--- config.mk ---
export PLATFORM = asap7
export DESIGN_NAME = tcp_client_controller
export DESIGN_NICKNAME = d
export VERILOG_FILES = /design/src/rtl/tcp_client_controller.sv
export SDC_FILE = /design/constraint.sdc
export NUM_CORES = 1
export LEC_CHECK = 0
export BUFFER_PORTS_ARGS = -buffer_cell BUFx2_ASAP7_75t_R
export CORE_MARGIN = 2.5
export CORE_UTILIZATION = 54
export CORNER = BC
export DETAILED_ROUTE_END_ITERATION = 16
export MAX_ROUTING_LAYER = M5
export PLACE_DENSITY = 0.83
export SYNTH_ARGS = -nofsm -noshare
export SYNTH_HDL_FRONTEND = slang
export SYNTH_SLANG_ARGS = --single-unit
--- constraint.sdc ---
# times in ps, capacitances in fF
create_clock -name clk -period 574 [get_ports clk]
set_input_delay 0 -clock clk [delete_from_list [all_inputs] [get_ports clk]]
set_output_delay 0 -clock clk [all_outputs]
set_load 2 [all_outputs]
--- src/rtl/tcp_client_controller.sv ---
// Active-open TCP client control FSM: opens one connection, ACKs in-order data and closes it,
// handing control-segment headers (SYN, ACK, FIN+ACK, RST) to the TCP header TX builder.
module tcp_client_controller #(
  parameter logic [15:0] LOCAL_PORT       = 16'hF719,
  parameter logic [15:0] REMOTE_PORT      = 16'h1F90,
  parameter logic [31:0] ISS              = 32'h0,
  parameter logic [31:0] RTO_CYCLES       = 32'd125000000,
  parameter logic [31:0] MAX_RETRIES      = 32'd3,
  parameter logic [31:0] TIME_WAIT_CYCLES = 32'd250000000
) (
  input  logic        clk,
  input  logic        rst_n,
  input  logic        open_i,
  input  logic        close_i,
  input  logic        tcp_op_rcv_i,
  input  logic [15:0] tcp_source_port_i,
  input  logic [15:0] tcp_dest_port_i,
  input  logic [5:0]  tcp_flags_i,
  input  logic [31:0] tcp_seq_num_i,
  input  logic [31:0] tcp_ack_num_i,
  input  logic [15:0] tcp_data_len_i,
  input  logic [15:0] tcp_window_i,
  output logic        tcp_op_rcv_rd_o,
  input  logic        trnsmt_busy_i,
  output logic        tcp_start_o,
  output logic [15:0] tcp_source_port_o,
  output logic [15:0] tcp_dest_port_o,
  output logic [5:0]  tcp_flags_o,
  output logic [31:0] tcp_seq_num_o,
  output logic [31:0] tcp_ack_num_o,
  output logic [3:0]  tcp_head_len_o,
  output logic [15:0] tcp_data_len_o,
  output logic        rx_data_ok_o,
  output logic [15:0] rx_data_len_o,
  output logic [15:0] peer_window_o,
  output logic [7:0]  state_o,
  output logic        error_o
);

  typedef enum logic [7:0] {
    CLOSED      = 8'h01, SYN_SENT  = 8'h02, ESTABLISHED = 8'h04, FIN_WAIT1 = 8'h08,
    FIN_WAIT2   = 8'h10, CLOSING   = 8'h20, TIME_WAIT   = 8'h40, LAST_ACK  = 8'h80
  } state_t;

  localparam logic [5:0] F_FIN = 6'h01, F_SYN = 6'h02, F_RST = 6'h04, F_ACK = 6'h10;

  typedef struct packed {
    logic [5:0]  flags;
    logic [31:0] seq;
    logic [31:0] ack;
    logic [3:0]  head_len;
  } hdr_t;

  localparam hdr_t HDR_RESET = '{flags: 6'h0, seq: 32'h0, ack: 32'h0, head_len: 4'd5};

  function automatic hdr_t mk(input logic [5:0] fl, input logic [31:0] sq,
                              input logic [31:0] ak, input logic [3:0] hl);
    mk = '{flags: fl, seq: sq, ack: ak, head_len: hl};
  endfunction

  state_t      state_q, state_d;
  logic [31:0] snd_nxt_q, snd_nxt_d, rcv_nxt_q, rcv_nxt_d, tmr_q, retries_q;
  logic        rd_q, pend_q, close_q, rx_ok_q, err_q;
  logic [15:0] rx_len_q, win_q;
  hdr_t        pend_hdr_q, out_hdr_q, snd_hdr, hdr_view;
  logic        send, data_ok, win_upd, err, tmr_clr, retry_inc, close_take;

  logic        seg_ev, seg_ok, f_ack, f_rst, f_syn, f_fin, seq_ok, ack_hit;
  logic        rx_state, timed, rto_exp, tw_exp, close_req;
  logic [31:0] seg_end;

  assign seg_ev    = tcp_op_rcv_i & rd_q;
  assign seg_ok    = seg_ev & (tcp_source_port_i == REMOTE_PORT) & (tcp_dest_port_i == LOCAL_PORT);
  assign f_ack     = tcp_flags_i[4];
  assign f_rst     = tcp_flags_i[2];
  assign f_syn     = tcp_flags_i[1];
  assign f_fin     = tcp_flags_i[0];
  assign seq_ok    = (tcp_seq_num_i == rcv_nxt_q);
  assign ack_hit   = f_ack & (tcp_ack_num_i == snd_nxt_q);
  assign seg_end   = tcp_seq_num_i + {16'd0, tcp_data_len_i};
  assign rx_state  = state_q inside {ESTABLISHED, FIN_WAIT1, FIN_WAIT2};
  assign timed     = state_q inside {SYN_SENT, FIN_WAIT1, CLOSING, LAST_ACK, TIME_WAIT};
  assign rto_exp   = (tmr_q >= RTO_CYCLES - 32'd1);
  assign tw_exp    = (tmr_q >= TIME_WAIT_CYCLES - 32'd1);
  assign close_req = close_i | close_q;

  // NOTE: every signal gets a default before the branches so no path leaves one unassigned (no latches).
  always_comb begin
    state_d    = state_q;
    snd_nxt_d  = snd_nxt_q;
    rcv_nxt_d  = rcv_nxt_q;
    send       = 1'b0;
    snd_hdr    = mk(F_ACK, snd_nxt_q, rcv_nxt_q, 4'd5);
    data_ok    = 1'b0;
    win_upd    = 1'b0;
    err        = 1'b0;
    tmr_clr    = 1'b0;
    retry_inc  = 1'b0;
    close_take = 1'b0;
    if (state_q == CLOSED) begin
      if (open_i) begin
        send      = 1'b1;
        snd_hdr   = mk(F_SYN, ISS, 32'd0, 4'd8);
        snd_nxt_d = ISS + 32'd1;
        state_d   = SYN_SENT;
      end else if (seg_ok && !f_rst) begin
        send    = 1'b1;
        snd_hdr = f_ack ? mk(F_RST, tcp_ack_num_i, 32'd0, 4'd5) : mk(F_RST | F_ACK, 32'd0, seg_end, 4'd5);
      end
    end else if (seg_ok) begin
      if (state_q == SYN_SENT) begin
        if (f_ack && !ack_hit) begin
          if (!f_rst) begin
            send    = 1'b1;
            snd_hdr = mk(F_RST, tcp_ack_num_i, 32'd0, 4'd5);
          end
        end else if (f_rst) begin
          if (f_ack) state_d = CLOSED;
        end else if (f_syn && f_ack) begin
          rcv_nxt_d = tcp_seq_num_i + 32'd1;
          win_upd   = 1'b1;
          send      = 1'b1;
          snd_hdr   = mk(F_ACK, snd_nxt_q, rcv_nxt_d, 4'd5);
          state_d   = ESTABLISHED;
        end
      end else if (f_rst) begin
        if (seq_ok) state_d = CLOSED;
      end else begin
        win_upd = f_ack;
        if (f_syn) begin
          send = 1'b1;
        end else if (f_fin && seq_ok && rx_state) begin
          rcv_nxt_d = seg_end + 32'd1;
          data_ok   = (tcp_data_len_i != 16'd0);
          send      = 1'b1;
          snd_hdr   = mk(F_ACK, snd_nxt_q, rcv_nxt_d, 4'd5);
          if (state_q == ESTABLISHED) begin
            snd_hdr.flags = F_FIN | F_ACK;
            snd_nxt_d     = snd_nxt_q + 32'd1;
            state_d       = LAST_ACK;
          end else if (state_q == FIN_WAIT1 && !ack_hit) begin
            state_d = CLOSING;
          end else begin
            state_d = TIME_WAIT;
          end
        end else if (f_fin) begin
          // Out-of-order or retransmitted FIN: re-ACK; in TIME_WAIT it also restarts the dwell.
          send    = 1'b1;
          tmr_clr = (state_q == TIME_WAIT);
        end else begin
          if (rx_state && tcp_data_len_i != 16'd0) begin
            send = 1'b1;
            if (seq_ok) begin
              rcv_nxt_d   = seg_end;
              data_ok     = 1'b1;
              snd_hdr.ack = seg_end;
            end
          end
          if (ack_hit) begin
            case (state_q)
              FIN_WAIT1: state_d = FIN_WAIT2;
              CLOSING:   state_d = TIME_WAIT;
              LAST_ACK:  state_d = CLOSED;
              default:   state_d = state_q;
            endcase
          end
        end
      end
    end else if (!seg_ev) begin
      if (state_q == TIME_WAIT) begin
        if (tw_exp) state_d = CLOSED;
      end else if (timed && rto_exp) begin
        if (retries_q == MAX_RETRIES) begin
          state_d = CLOSED;
          err     = 1'b1;
        end else begin
          send      = 1'b1;
          retry_inc = 1'b1;
          tmr_clr   = 1'b1;
          snd_hdr   = (state_q == SYN_SENT) ? mk(F_SYN, ISS, 32'd0, 4'd8)
                                            : mk(F_FIN | F_ACK, snd_nxt_q - 32'd1, rcv_nxt_q, 4'd5);
        end
      end else if (state_q == ESTABLISHED && close_req && !pend_q) begin
        send       = 1'b1;
        close_take = 1'b1;
        snd_hdr    = mk(F_FIN | F_ACK, snd_nxt_q, rcv_nxt_q, 4'd5);
        snd_nxt_d  = snd_nxt_q + 32'd1;
        state_d    = FIN_WAIT1;
      end
    end
  end

  // NOTE: state registers use non-blocking assignments so every flop samples pre-edge values.
  always_ff @(posedge clk or negedge rst_n) begin
    if (!rst_n) begin
      state_q    <= CLOSED;
      snd_nxt_q  <= 32'd0;
      rcv_nxt_q  <= 32'd0;
      tmr_q      <= 32'd0;
      retries_q  <= 32'd0;
      rd_q       <= 1'b0;
      pend_q     <= 1'b0;
      close_q    <= 1'b0;
      rx_ok_q    <= 1'b0;
      err_q      <= 1'b0;
      rx_len_q   <= 16'd0;
      win_q      <= 16'd0;
      pend_hdr_q <= HDR_RESET;
      out_hdr_q  <= HDR_RESET;
    end else begin
      state_q   <= state_d;
      snd_nxt_q <= snd_nxt_d;
      rcv_nxt_q <= rcv_nxt_d;
      rd_q      <= tcp_op_rcv_i & ~rd_q & ~pend_q & ~trnsmt_busy_i & ~send;
      if (send) begin
        pend_q     <= 1'b1;
        pend_hdr_q <= snd_hdr;
      end else if (tcp_start_o) begin
        pend_q <= 1'b0;
      end
      if (tcp_start_o) out_hdr_q <= pend_hdr_q;
      if (state_d != state_q || tmr_clr || !timed) tmr_q <= 32'd0;
      else                                         tmr_q <= tmr_q + 32'd1;
      if (state_d != state_q) retries_q <= 32'd0;
      else if (retry_inc)     retries_q <= retries_q + 32'd1;
      close_q <= (state_q == ESTABLISHED) & (state_d == ESTABLISHED) & close_req & ~close_take;
      rx_ok_q <= data_ok;
      if (data_ok) rx_len_q <= tcp_data_len_i;
      if (win_upd) win_q <= tcp_window_i;
      err_q <= err;
    end
  end

  // Header fields switch with the start pulse itself and then hold until the next one.
  assign tcp_start_o       = pend_q & ~trnsmt_busy_i;
  assign hdr_view          = tcp_start_o ? pend_hdr_q : out_hdr_q;
  assign tcp_flags_o       = hdr_view.flags;
  assign tcp_seq_num_o     = hdr_view.seq;
  assign tcp_ack_num_o     = hdr_view.ack;
  assign tcp_head_len_o    = hdr_view.head_len;
  assign tcp_source_port_o = LOCAL_PORT;
  assign tcp_dest_port_o   = REMOTE_PORT;
  assign tcp_data_len_o    = 16'd0;
  assign tcp_op_rcv_rd_o   = rd_q;
  assign rx_data_ok_o      = rx_ok_q;
  assign rx_data_len_o     = rx_len_q;
  assign peer_window_o     = win_q;
  assign state_o           = state_q;
  assign error_o           = err_q;

endmodule

## Word-level counts from Yosys, hierarchy flattened

Index checks and enable logic that the tools add are counted.

- Bits in latches: 0
- Memories: 0
- Bits of input ports: 140
- Flip-flop bits (word level): 321
- Memory bits (read-only): 0
- Bits in writable memories: 0
- Logic and storage cells: 228
- Output and inout port bits: 166

- Reduce and logical (&&, ||, !) cells: 24
- $mul: 0
- Shift-type cells: 0
- Bitwise operators: 19
- Eq/ne operators: 29
- $lt $le $gt $ge: 2
- Multiplexer cells: 127
- Divide/modulo/power cells: 0
- $add $sub $neg: 7

Operators by type and width:

| kind | number |
|---|---|
| $mux 32 | 25 |
| $mux 74 | 7 |
| $mux 73 | 7 |
| $mux 69 | 3 |
| $mux 8 | 21 |
| $add 32x1->32 const B | 5 |
| $mux 36 | 2 |
| $eq 32x32->1 | 2 |
| $mux 1 | 59 |
| $mux 33 | 1 |
| $add 32x16->32 | 1 |
| $eq 32x2->1 const B | 1 |
| $ge 32x27->1 const B | 1 |
| $ge 32x28->1 const B | 1 |
| $sub 32x1->32 const B | 1 |
| $pmux 8 s3 | 1 |
| $eq 16x13->1 const B | 1 |
| $eq 16x16->1 const B | 1 |
| $eq 8x3->1 const B | 2 |
| $reduce_bool 16->1 | 1 |
| $and 1x1->1 | 12 |
| $logic_and 1x1->1 | 10 |
| $reduce_and 10->1 | 1 |
| $ne 3x1->1 const B | 3 |
| other kinds (21) | 39 |

## Logic depth before layout (Yosys ltp)

Gate-level depths: netlist of the first run.

- Depth in word-level cells: 16
- Mapped depth: 16
- Depth with buffers taken out: 14

## Worst setup path before layout of the first run

No wires, ideal clock.

- Path kind: register to register
- From: register retries_q[0]
- To: register retries_q[31]
- Library setup time: 14.6 ps
- Path buffers: 0
- Period minus slack after synthesis: 424.4 ps
- Required time: 559.4 ps
- Path slack: 149.6 ps
- Cell stages (with the launch flop): 13
- Data arrival time: 409.8 ps
- Cells stage by stage: DFFASRHQNx1 > OR4x1 > OR3x1 > OR4x1 > OR3x1 > OR4x1 > OR4x1 > OR4x1 > OR4x1 > OR3x1 > OR3x1 > XOR2x2 > AND2x2

- Cells in the longest elaborated chain, start to end: 9
- Elaborated cells between the ends (all ways): 18
- Classes of those cells: 1 x add/sub; 2 x eq/ne; 14 x mux; 1 x reduce/logical

Ends and longest elaborated chain:

| item | line | text |
|---|---|---|
| from (decl) | 62 | `logic [31:0] snd_nxt_q, snd_nxt_d, rcv_nxt_q, rcv_nxt_d, tmr_q, retries_q;` |
| from (signal assigned) | 225 | `else if (retry_inc) retries_q <= retries_q + 32'd1;` |
| $eq 32x2->1 | 173 | `if (retries_q == MAX_RETRIES) begin` |
| $mux 8 | 173 |  |
| $mux 8 | 172 | `end else if (timed && rto_exp) begin` |
| $mux 8 | 170 | `if (state_q == TIME_WAIT) begin` |
| $mux 8 | 169 | `end else if (!seg_ev) begin` |
| $mux 8 | 110 | `end else if (seg_ok) begin` |
| $mux 8 | 100 | `if (state_q == CLOSED) begin` |
| $ne 8x8->1 | 224 | `if (state_d != state_q) retries_q <= 32'd0;` |
| $mux 32 or $reduce_bool 2->1 (tied branches) | n/a |  |

Several ways; a longest one is shown, not always the timed one. The select of a mux whose other input is x is not followed.
A chain may end at the register's enable or synchronous reset.

## Worst setup path after layout of the first run

- From: register state_q[0] (netlist: state_o[0])
- To: register pend_hdr_q[64] (netlist bit)

- Cells in the longest elaborated chain, start to end: 11
- Elaborated cells between the ends (all ways): 35
- Classes of those cells: 8 x eq/ne; 20 x mux; 7 x reduce/logical

Ends and longest elaborated chain:

| item | line | text |
|---|---|---|
| from (decl) | 61 | `state_t state_q, state_d;` |
| from (signal assigned) | 211 | `state_q <= state_d;` |
| $eq 8x3->1 (tied with other cells) | 81, 183 |  |
| $reduce_bool 3->1 | 81 | `assign rx_state = state_q inside {ESTABLISHED, FIN_WAIT1, FIN_WAIT2};` |
| $logic_and 1x1->1 | 151 | `if (rx_state && tcp_data_len_i != 16'd0) begin` |
| $mux 1 | 151 |  |
| $mux 1 | 146 | `end else if (f_fin) begin` |
| $mux 1 | 132 | `end else if (f_fin && seq_ok && rx_state) begin` |
| $mux 1 | 130 | `if (f_syn) begin` |
| $mux 1 | 126 | `end else if (f_rst) begin` |
| $mux 1 | 111 | `if (state_q == SYN_SENT) begin` |
| $mux 1 | 110 |  |
| $mux 1 | 100 |  |
| to (signal assigned) | 217 | `pend_hdr_q <= snd_hdr;` |
| to (decl) | 65 | `hdr_t pend_hdr_q, out_hdr_q, snd_hdr, hdr_view;` |

Several ways; a longest one is shown, not always the timed one.

==> results of run 1 <==
final cells by class:
class / instances / area, µm² / area share
tie cells: 364 / 15.92 / 0.03737
clock buffers: 28 / 7.713 / 0.01810
well taps: 238 / 6.940 / 0.01629
repair buffers: 652 / 48.16 / 0.1130
flip-flops and latches: 316 / 119.8 / 0.2812
inverters: 157 / 6.882 / 0.01615
multi-input cells: 2031 / 219.3 / 0.5147
clock inverters: 7 / 1.341 / 0.003148
worst max-delay path, cell delays in order, from the launching register on:
cell	delay, ps
DFFASRHQNx1	67
AND4x1	40
AND5x1	43
OR4x1	21
AND4x1	30
BUFx3	24
AND5x1	42
AND4x1	41
AND5x1	40
AND5x1	33
NOR2x1	8
BUFx2	14
OA21x2	12
BUFx2	14
AOI21x1	8
BUFx2	16
cells by family after synthesis:
kind of cell | Yosys count
adder cells (fa/ha/maj) | 10
AND/OR/NAND/NOR | 1082
other | 2
buffers and inverters | 395
flip-flops | 316
AO/OA/AOI/OAI | 753
XOR/XNOR | 186
through the flow:
stage	std cells	power [µW]
5_1_grt	3793	1715
2_1_floorplan	3106	860.1
3_3_place_gp	3380	920.9
6_report	3793	1680
3_5_place_dp	3380	924.5
4_1_cts	3793	1670
sequential cells by signal, summed over array words and instances, names as in the netlist:
| name | cells |
|---|---|
| state_o | 8 |
| retries_q | 32 |
| tcp_op_rcv_rd_o | 1 |
| peer_window_o | 16 |
| error_o | 1 |
| close_q | 1 |
| rcv_nxt_q | 32 |
| pend_q | 1 |
| snd_nxt_q | 32 |
| out_hdr_q | 74 |
| tmr_q | 32 |
| rx_data_len_o | 16 |
| rx_data_ok_o | 1 |
| pend_hdr_q | 69 |
layout by cell type, fill, tap and decap left out, drive strengths merged, types with 128 or more instances in the layout:
master,Yosys,layout
AND2,220,220
AND3,170,170
AO21,140,140
AOI21,157,157
BUF,238,680
DFFASRHQN,316,316
INV,157,161
NAND2,180,180
OA21,169,169
TIEHI,1,333
XNOR2,128,128
worst paths after layout:
check                                              from                         end  slack, ps  cells past startpoint
worst max-delay path               state_o[0]$_DFF_PN1_  pend_hdr_q[64]$_DFFE_PN0P_         97                     15
worst min-delay path                   tcp_seq_num_i[7]    rcv_nxt_q[7]$_DFFE_PN0P_          5                      6
worst max register to register     state_o[0]$_DFF_PN1_  pend_hdr_q[64]$_DFFE_PN0P_         97                     15
worst min register to register  out_hdr_q[25]$_DFF_PN0_     out_hdr_q[25]$_DFF_PN0_         37                      1
max in group asynchronous                         rst_n        state_o[0]$_DFF_PN1_        392                     10
min in group asynchronous                         rst_n   pend_hdr_q[2]$_DFFE_PN1P_         15                      8
report_power, final:
| group | switching [µW] | internal [µW] | leakage [µW] | total, µW |
|---|---|---|---|---|
| Clock | 325 | 389 | 0.00827 | 714 |
| Sequential | 1.95 | 606 | 0.0370 | 608 |
| Combinational | 198 | 160 | 0.230 | 358 |
synthesized netlist by cell type (14+ instances only):
master       instances  area, µm²
OAI22x1             14      2.041
OA21x2             169      17.25
XOR2x2              58      9.302
NOR2x1              85      7.436
OR3x1              108      9.448
OR4x1               66      6.736
AO221x1             14      2.041
OA211x2             90      10.50
XNOR2x2            115      18.44
BUFx3               26      2.274
AOI22x1             21      3.062
AO21x1             139      12.16
AOI21x1            157      18.31
OA22x2              43      6.269
AND4x1              65      6.634
INVx1              157      6.867
DFFASRHQNx1        316      119.8
OR2x2               88      7.698
BUFx2              203      14.80
AND3x1             170      14.87
OR5x1               42      4.899
NAND2x1            179      15.66
OAI21x1             41      4.782
AND5x1              42      4.899
AND2x2             219      19.16
per-layer routing:
layer	track usage	vias to the layer above
M1	-	10930
M2	0.2919	16880
M3	0.2660	3560
M4	0.05028	486
M5	0.03270	0
M6	-	0
M7	-	-
==> summary.txt, run 1 <==
Placed design
  • HPWL Detailed: 7815 µm
  • Number of port buffers: 255
  • Worst slack, placed: 112.9 ps
  • Placement Cell Area: 389.3 µm²
  • RD Place Congestion: roughly 0.78

Timing
  • Setup-failing EPs final: 0
  • Final hold viol count: 0
  • Final worst setup slack: 96.94 ps
  • Setup TNS: 0 ps
  • RSZ-0062 raised after global routing: no
  • Slew Viols, Final: 0
  • Max-slew headroom: 0.1179
  • Clock Skews: 11.34 ps
  • Worst hold margin: 5.093 ps
  • Slew @ Worst Pin: about 280 ps
  • Fmax: 2096 MHz
  • Final period util: 0.8311
  • Final min period: about 480 ps

Synth
  • Synthesized instance count: 2,744
  • Simple-gate share of the synthesized area: 0.2754
  • Largest family of logic cells by synthesized area: simple AND/OR/NAND/NOR gates
  • Synth Cell Area: 364.2 µm²
  • Flip-flop and latch count after synthesis: 316
  • Avg Inst Size Synth: 0.1327 µm²
  • Adder-Cell Fraction of Synth Area: 0.003803
  • Sequential share of the synthesized area: 0.3289
  • Unique masters post-synth: 51
  • Ys async rst share: 1.000
  • Xor and xnor fraction of the mapped netlist area: 0.08242
  • Synth Flop Type: DFFASRHQNx1
  • Yosys warnings: 1
  • Complex-gate fraction of the synthesized area: 0.2403

Die
  • Die area: 959.1 µm²
  • Core ar.: ~660 µm²
  • Ports: a little over 300
  • Die span in y: approximately 31 µm
  • Num rows: 95
  • Starting Density: 0.5478
  • Die Wd: ~31 µm

Global route
  • Global Route Usage Sum: 0.1711
  • Vias in the first global route: 28,040
  • Pin count of the biggest net entering global routing: 100
  • First-pass GRT wire length: ~16,000 µm
  • Grt total ovfl: 0

Job
  • Max-Cap Viols: 0

Layout
  • Core Util, Final: 0.6408
  • Share of layout cells above drive strength 1: 0.4264
  • Layout fillers: around 3,200
  • Area Growth Syn to Fin: 16.97%
  • Nets@finish: 3,683
  • Antenna diodes: 0
  • Final instance area: 426.0 µm²

Status
  • Status: finished clean

CTS
  • Clock Sinks: ~320
  • Setup Fix Bufs, Post-CTS: 0
  • # hold bufs at CTS: 378
  • H-tree lvl count: 1
  • Root buf cell: BUFx8
  • CTS tree: done
  • Clk buf depth: 3
  • Total CTS buffers: 20
  • Later-pin clock latency in the skew report: approximately 75 ps
  • Clk slew on worst S/H paths: roughly 20 ps

Routing
  • DR vias: 31,850
  • Post-route DRC violation count: 0
  • Routed wl M4: 2027 µm
  • Antenna Nets Post-Route: 0
  • Via density: 8.396
  • Drt initial violations: about 1,000
  • Routed length per instance: 2.917 µm
  • Max Used Layer: M5
  • M3 wire length: 5255 µm
  • Final WL: 11,060 µm
  • Routed length on M2: between 3000 and 4000 µm
  • First drt pass iteration count: 4

Power
  • PD cells: a little under 4000 nW/µm²
  • Worst VDD drop: roughly 0.0046 V
  • Leakage power: 0.2754 µW

Worst setup path
  • Crit Path Class: flop to flop
  • CP Capture Type: flop
  • Crit start category: flop
  • WP data required: ~630 ps
  • Arrival @ worst endpoint: 535 ps
  • Critical-path maximum fanout: 12

Hold path
  • Worst Hold Class: primary input to flop
Power figures use the tool's default switching activity.
==> inputs of run 2 (changes only) <==
clock period = 460 ps   (was 574 ps; I/O delays follow)
==> summary.txt, run 2 (synthesized netlist as in run 1, its figures left out) <==
CTS
  • Post-CTS resize count: 0
  • Root buf cell: BUFx8
  • H-tree lvl count: 1
  • Clock Sinks: 316
  • CTS tree: done
  • Clk slew on worst S/H paths: 14 ps
  • Total CTS buffers: 19
  • Clk buf depth: 3
  • Later-pin clock latency in the skew report: 75 ps

Die
  • Core ar.: 664.8 µm²
  • Die span in y: 30.97 µm
  • Num rows: 95
  • Die Wd: 30.97 µm
  • Ports: 306
  • Die area: roughly 960 µm²
  • Starting Density: 0.5478

Worst setup path
  • CP Capture Type: flop
  • Worst reg2reg endpoint: snd_nxt_q[30]$_DFFE_PN0P_
  • CP peak stage delay: 58 ps
  • Reg2reg start: rcv_nxt_q[12]$_DFFE_PN0P_
  • Arrival @ worst endpoint: 513 ps
  • Crit-path cells: XNOR2x1 > OR4x1 > OR3x1 > OR5x1 > OA31x2 > AO21x2 > OR5x1 > OR3x2 > OR4x2 > OR4x1 > NAND2x1 > AND3x1 > BUFx2
  • Crit Path Class: flop to flop
  • Crit path to: snd_nxt_q[30]$_DFFE_PN0P_
  • Critical-path top delay cell: DFFASRHQNx1
  • WP data required: 516 ps
  • Register-to-Register Path Depth: 13
  • Reg2Reg Setup Slack: 3 ps
  • CP Launch Point: rcv_nxt_q[12]$_DFFE_PN0P_
  • Critical-path maximum fanout: 7
  • Crit start category: flop

Layout
  • Nets@finish: 3,762
  • Largest Register: out_hdr_q
  • Non-Filler Instances: 3,870
  • Commonest non-fill, non-tap cell in the layout: BUFx2
  • Share of layout cells above drive strength 1: 0.4386
  • Antenna diodes: 0
  • Area Growth Syn to Fin: 18.70%
  • Layout fillers: 3,135
  • Most frequent cells in the layout: BUFx2, TIEHIx1, DFFASRHQNx1
  • Regs by FF count: out_hdr_q: 74 flops, pend_hdr_q: 69 flops
  • Largest register FFs: 74

Global route
  • M3 Use GR: 0.2759
  • M4 GRT Util: 0.05195
  • Vias in the first global route: 28,810
  • Most Crowded Layer GR: M2
  • First-pass GRT wire length: 16,660 µm
  • GR Util M2: 0.2939
  • Grt total ovfl: 0
  • Global Route Usage Sum: 0.1748
  • Pin count of the biggest net entering global routing: 101

Routing
  • Routed length per instance: ~2.9 µm
  • DR vias: 32,180
  • Antenna Nets Post-Route: 0
  • Post-route DRC violation count: 0
  • Via density: 8.315
  • Routed wl M4: 2026 µm
  • Drt initial violations: 963
  • Final WL: 11,250 µm
  • Routed length on M2: roughly 3300 µm
  • M3 wire length: 5423 µm
  • First drt pass iteration count: 6

Hold path
  • Worst Hold Class: primary input to asynchronous set/reset pin

Power
  • PD cells: 4696 nW/µm²
  • Pint: approximately 1400 µW
  • Switching pwr: 658.7 µW
  • Sw Ratio: 0.3244
  • Worst VDD drop: 0.004196 V
  • Leakage power: 0.2851 µW
  • Seq pwr share: 0.374
  • Clock group share of total power: 0.405
  • Combinational group share of total power: 0.221

Timing
  • Final period util: 0.9939
  • Slew @ Worst Pin: 295.4 ps
  • Setup TNS: 0 ps
  • Final min period: 457.2 ps
  • Fmax: 2187 MHz
  • RSZ-0062 raised after global routing: no
  • Max-slew headroom: 0.07676
  • Setup-failing EPs final: 0
  • Clock Skews: 11.84 ps
  • Final hold viol count: 0
  • Slew Viols, Final: 0

Placed design
  • RD Place Congestion: 0.7852
  • Placed cells: 3,454
  • HPWL Detailed: 8134 µm
  • Number of port buffers: 255

Status
  • Status: finished clean

Job
  • Max-Cap Viols: 0
## run 2: cell count changes in the layout (fill, tap and decap cells not counted), sizes merged
cell,before,now
CKINVDC,3,4
INV,161,162
BUF,680,755
## run 2: area by class of cell
| cell class | instances | area, µm² | share of cell area |
|---|---|---|---|
| Tap cell | 238 | 6.940 | 0.01605 |
| Clock buffer | 23 | 6.474 | 0.01497 |
| Tie cell | 364 | 15.92 | 0.03683 |
| Multi-Input combinational cell | 2031 | 219.3 | 0.5073 |
| Sequential cell | 316 | 119.8 | 0.2771 |
| Timing Repair Buffer | 732 | 55.21 | 0.1277 |
| Inverter | 157 | 6.882 | 0.01592 |
| Clock inverter | 9 | 1.808 | 0.004182 |
## run 2: power by group through the flow
| stage | Combinational (µW) | Clock (µW) | Sequential [µW] |
|---|---|---|---|
| after global placement | 374 | 0 | 777 |
| final | 450 | 822 | 759 |
| after floorplan | 297 | 0 | 776 |
| after CTS | 438 | 823 | 759 |
| after global routing | 463 | 850 | 757 |
| after detailed placement | 379 | 0 | 777 |
## run 2: layer usage
| layer | vias to the layer above | part of all wire |
|---|---|---|
| M7 | - | 0 |
| M6 | 0 | 0 |
| M5 | 0 | 0.041 |
| M4 | 478 | 0.18 |
| M3 | 3536 | 0.48 |
| M2 | 17080 | 0.30 |
| M1 | 11080 | - |
## run 2: stage by stage
stage / setup WS (ps) / hold WS (ps) / power, µW / instance area (µm²) / utilization
2_1_floorplan: 35.57 / -25.79 / 1073 / 380.1 / -
6_report: 2.818 / 0.3984 / 2030 / 432.3 / 0.6503
3_3_place_gp: 24.65 / 6.747 / 1151 / 396.0 / 0.5956
5_1_grt: 0.4306 / 1.446 / 2071 / 432.3 / 0.6503
3_5_place_dp: 17.98 / 7.050 / 1156 / 396.0 / 0.5956
4_1_cts: 16.24 / 0.02234 / 2019 / 431.9 / 0.6496
## run 2: critical path, delay by kind of cell (launching register included)
family / cells / cell delay [ps]
AOI/OAI and AO/OA: 2 / 48
xor gates and xnor gates: 1 / 25
buffers and inverters: 1 / 14
DFF: 1 / 58
and+or+nand+nor: 9 / 290
## run 2: worst min path at each step
stage                                         to       startpoint
finish                 retries_q[31]$_DFFE_PN0P_            rst_n
floorplan                 out_hdr_q[0]$_DFF_PN1_            rst_n
global route        peer_window_o[2]$_DFFE_PN0P_  tcp_window_i[2]
global placement             tmr_q[12]$_DFF_PN0_            rst_n
CTS                 peer_window_o[2]$_DFFE_PN0P_  tcp_window_i[2]
detailed placement           tmr_q[11]$_DFF_PN0_            rst_n
## run 2: timing repair
item | CTS | global route
hold buffers | 379 | 0
endpoints found under the setup margin | 0 | 1
endpoints found under the hold margin | 381 | 0
setup buffers | 0 | 5
==> inputs of run 3 (changes only) <==
CORE_ASPECT_RATIO = 1.5   (was default)
==> summary.txt, run 3 (synthesized netlist as in run 1, its figures left out) <==
Status
  • Status: finished clean

Layout
  • Most frequent cells in the layout: BUFx2, TIEHIx1, DFFASRHQNx1
  • Commonest non-fill, non-tap cell in the layout: BUFx2
  • Layout fillers: 3,081
  • Largest register FFs: 74
  • Core Util, Final: 0.6407
  • Largest Register: out_hdr_q
  • Regs by FF count: out_hdr_q: 74 flops, pend_hdr_q: 69 flops
  • Antenna diodes: 0
  • Share of layout cells above drive strength 1: 0.4287
  • Area Growth Syn to Fin: 17.32%
  • Final instance area: 427.3 µm²
  • Multi-input gate area: 219.3 µm²
  • Nets@finish: 3,701
  • FF/Latch Area: 119.8 µm²

Routing
  • M3 wire length: 6026 µm
  • Post-route DRC violation count: 0
  • Routed length per instance: 3.012 µm
  • Via density: 8.321
  • Max Used Layer: M5
  • First drt pass iteration count: 7
  • Antenna Nets Post-Route: 0
  • Final WL: about 11,000 µm
  • Drt initial violations: 1,074
  • Routed wl M4: 1691 µm
  • Routed length on M2: around 3000 µm
  • DR vias: 31,640

Timing
  • Clock Skews: a little under 8 ps
  • RSZ-0062 raised after global routing: no
  • Fmax: 2209 MHz
  • Setup-failing EPs final: 0
  • Max-slew headroom: 0.1285
  • Final hold viol count: 0
  • Slew Viols, Final: 0
  • Final min period: roughly 450 ps
  • Final worst setup slack: between 7 and 8 ps
  • Slew @ Worst Pin: 278.9 ps
  • Setup TNS: 0 ps
  • Final period util: 0.9843

Power
  • Worst VDD drop: 0.005912 V
  • Switching pwr: 640.6 µW
  • Pint: 1327 µW
  • Total power: 1967 µW
  • Sw Ratio: 0.3256
  • Leakage power: 0.2813 µW
  • Clock group share of total power: 0.390
  • PD cells: 4604 nW/µm²
  • Combinational group share of total power: 0.225
  • Seq pwr share: 0.385

Placed design
  • Number of port buffers: about 260
  • HPWL Detailed: 8502 µm
  • Placement Cell Area: around 400 µm²
  • Worst slack, placed: 16.53 ps
  • RD Place Congestion: 0.7734

Worst setup path
  • Critical-path top delay cell: DFFASRHQNx1
  • Most used cell, CP: OR4x1
  • CP peak stage delay: 49 ps
  • CP Launch Point: retries_q[3]$_DFFE_PN0P_
  • Critical-path maximum fanout: 5
  • Crit Path Class: flop to flop
  • Arrival @ worst endpoint: slightly above 500 ps
  • WP data required: 515 ps
  • Crit-path cells: OR4x1 > OR3x1 > OR4x1 > OR3x1 > OR4x1 > OR4x1 > OR4x1 > OR4x1 > OR3x1 > OR3x1 > XOR2x2 > AND2x2
  • Crit start category: flop
  • CP Capture Type: flop
  • Reg2reg start: retries_q[3]$_DFFE_PN0P_

CTS
  • Clk slew on worst S/H paths: between 15 and 20 ps
  • CTS tree: done
  • Clk buf depth: 3
  • H-tree lvl count: 1
  • Clock Sinks: around 320
  • Total CTS buffers: 17
  • Later-pin clock latency in the skew report: slightly below 70 ps
  • Root buf cell: BUFx8

Die
  • Die area: approximately 960 µm²
  • Starting Density: 0.5461
  • Core ar.: 667.0 µm²
  • Num rows: 117
  • Die span in y: approximately 37 µm
  • Die Wd: 26.21 µm
  • Ports: a little over 300

Job
  • Max-Cap Viols: 0

Global route
  • First-pass GRT wire length: 16,830 µm
  • Vias in the first global route: 28,730
  • Grt total ovfl: 0
  • Pin count of the biggest net entering global routing: 98
  • Global Route Usage Sum: 0.1778

Hold path
  • Worst Hold Class: primary input to asynchronous set/reset pin
==> run 3: cell types whose count changed in the layout (fill, tap and decap cells not counted) <==
cell | previous run | this run
BUFx16f | 16 | 14
BUFx12 | 2 | 3
BUFx2 | 633 | 574
CKINVDCx6p67 | 2 | 1
BUFx6f | 7 | 9
CKINVDCx10 | 0 | 1
BUFx3 | 92 | 89
INVx8 | 1 | 0
INVx5 | 0 | 1
INVx4 | 2 | 0
==> run 3: layout make-up <==
type / instances / area share
multi-input combinational: 2031 / 0.5132
sequential: 316 / 0.2803
timing repair buffer: 673 / 0.1196
tie: 364 / 0.03726
inverter: 157 / 0.01610
tap: 234 / 0.01597
clock buffer: 21 / 0.01378
clock inverter: 7 / 0.003719
==> run 3: metrics by stage <==
step                      std cells  hold WS, ps
after floorplan                3106       -25.79
after global placement         3450        12.18
after detailed placement       3450        14.06
after CTS                      3799      0.04192
after global routing           3803        1.641
final                          3803       0.7402
==> run 3: layer usage <==
layer  track usage  vias to the layer above
M7               -                        -
M4         0.03461                      516
M1               -                    10960
M5         0.04615                        0
M6               -                        0
M2          0.2666                    16910
M3          0.3107                     3258
==> run 3: path summary, 6_finish.rpt <==
check                                                end  slack (ps)  cells after the start
setup / recovery               retries_q[31]$_DFFE_PN0P_           7                     12
hold / removal             peer_window_o[11]$_DFFE_PN0P_         0.7                      6
setup reg to reg               retries_q[31]$_DFFE_PN0P_           7                     12
hold reg to reg                  out_hdr_q[37]$_DFF_PN0_          37                      1
max in group asynchronous         out_hdr_q[0]$_DFF_PN1_         311                      7
min in group clk              pend_hdr_q[44]$_DFFE_PN0P_           2                      7
==> run 3: what timing repair did <==
action                                  CTS  global route
hold endpoints to repair                239             0
hold buffers                            321             0
setup buffers                             0             4
endpoints found under the setup margin    0             1
==> run 3: critical path, delay by kind of cell, from the launching register on <==
| family | cells | cell delay (ps) |
|---|---|---|
| and+or+nand+nor | 11 | 362 |
| DFF | 1 | 49 |
| xor gates and xnor gates | 1 | 26 |
==> run 3: power groups by stage <==
stage / combinational (µW) / clock (µW) / sequential [µW]
2_1_floorplan: 297 / 0 / 776
3_3_place_gp: 375 / 0 / 777
3_5_place_dp: 379 / 0 / 777
4_1_cts: 432 / 762 / 757
5_1_grt: 457 / 795 / 755
6_report: 443 / 768 / 757
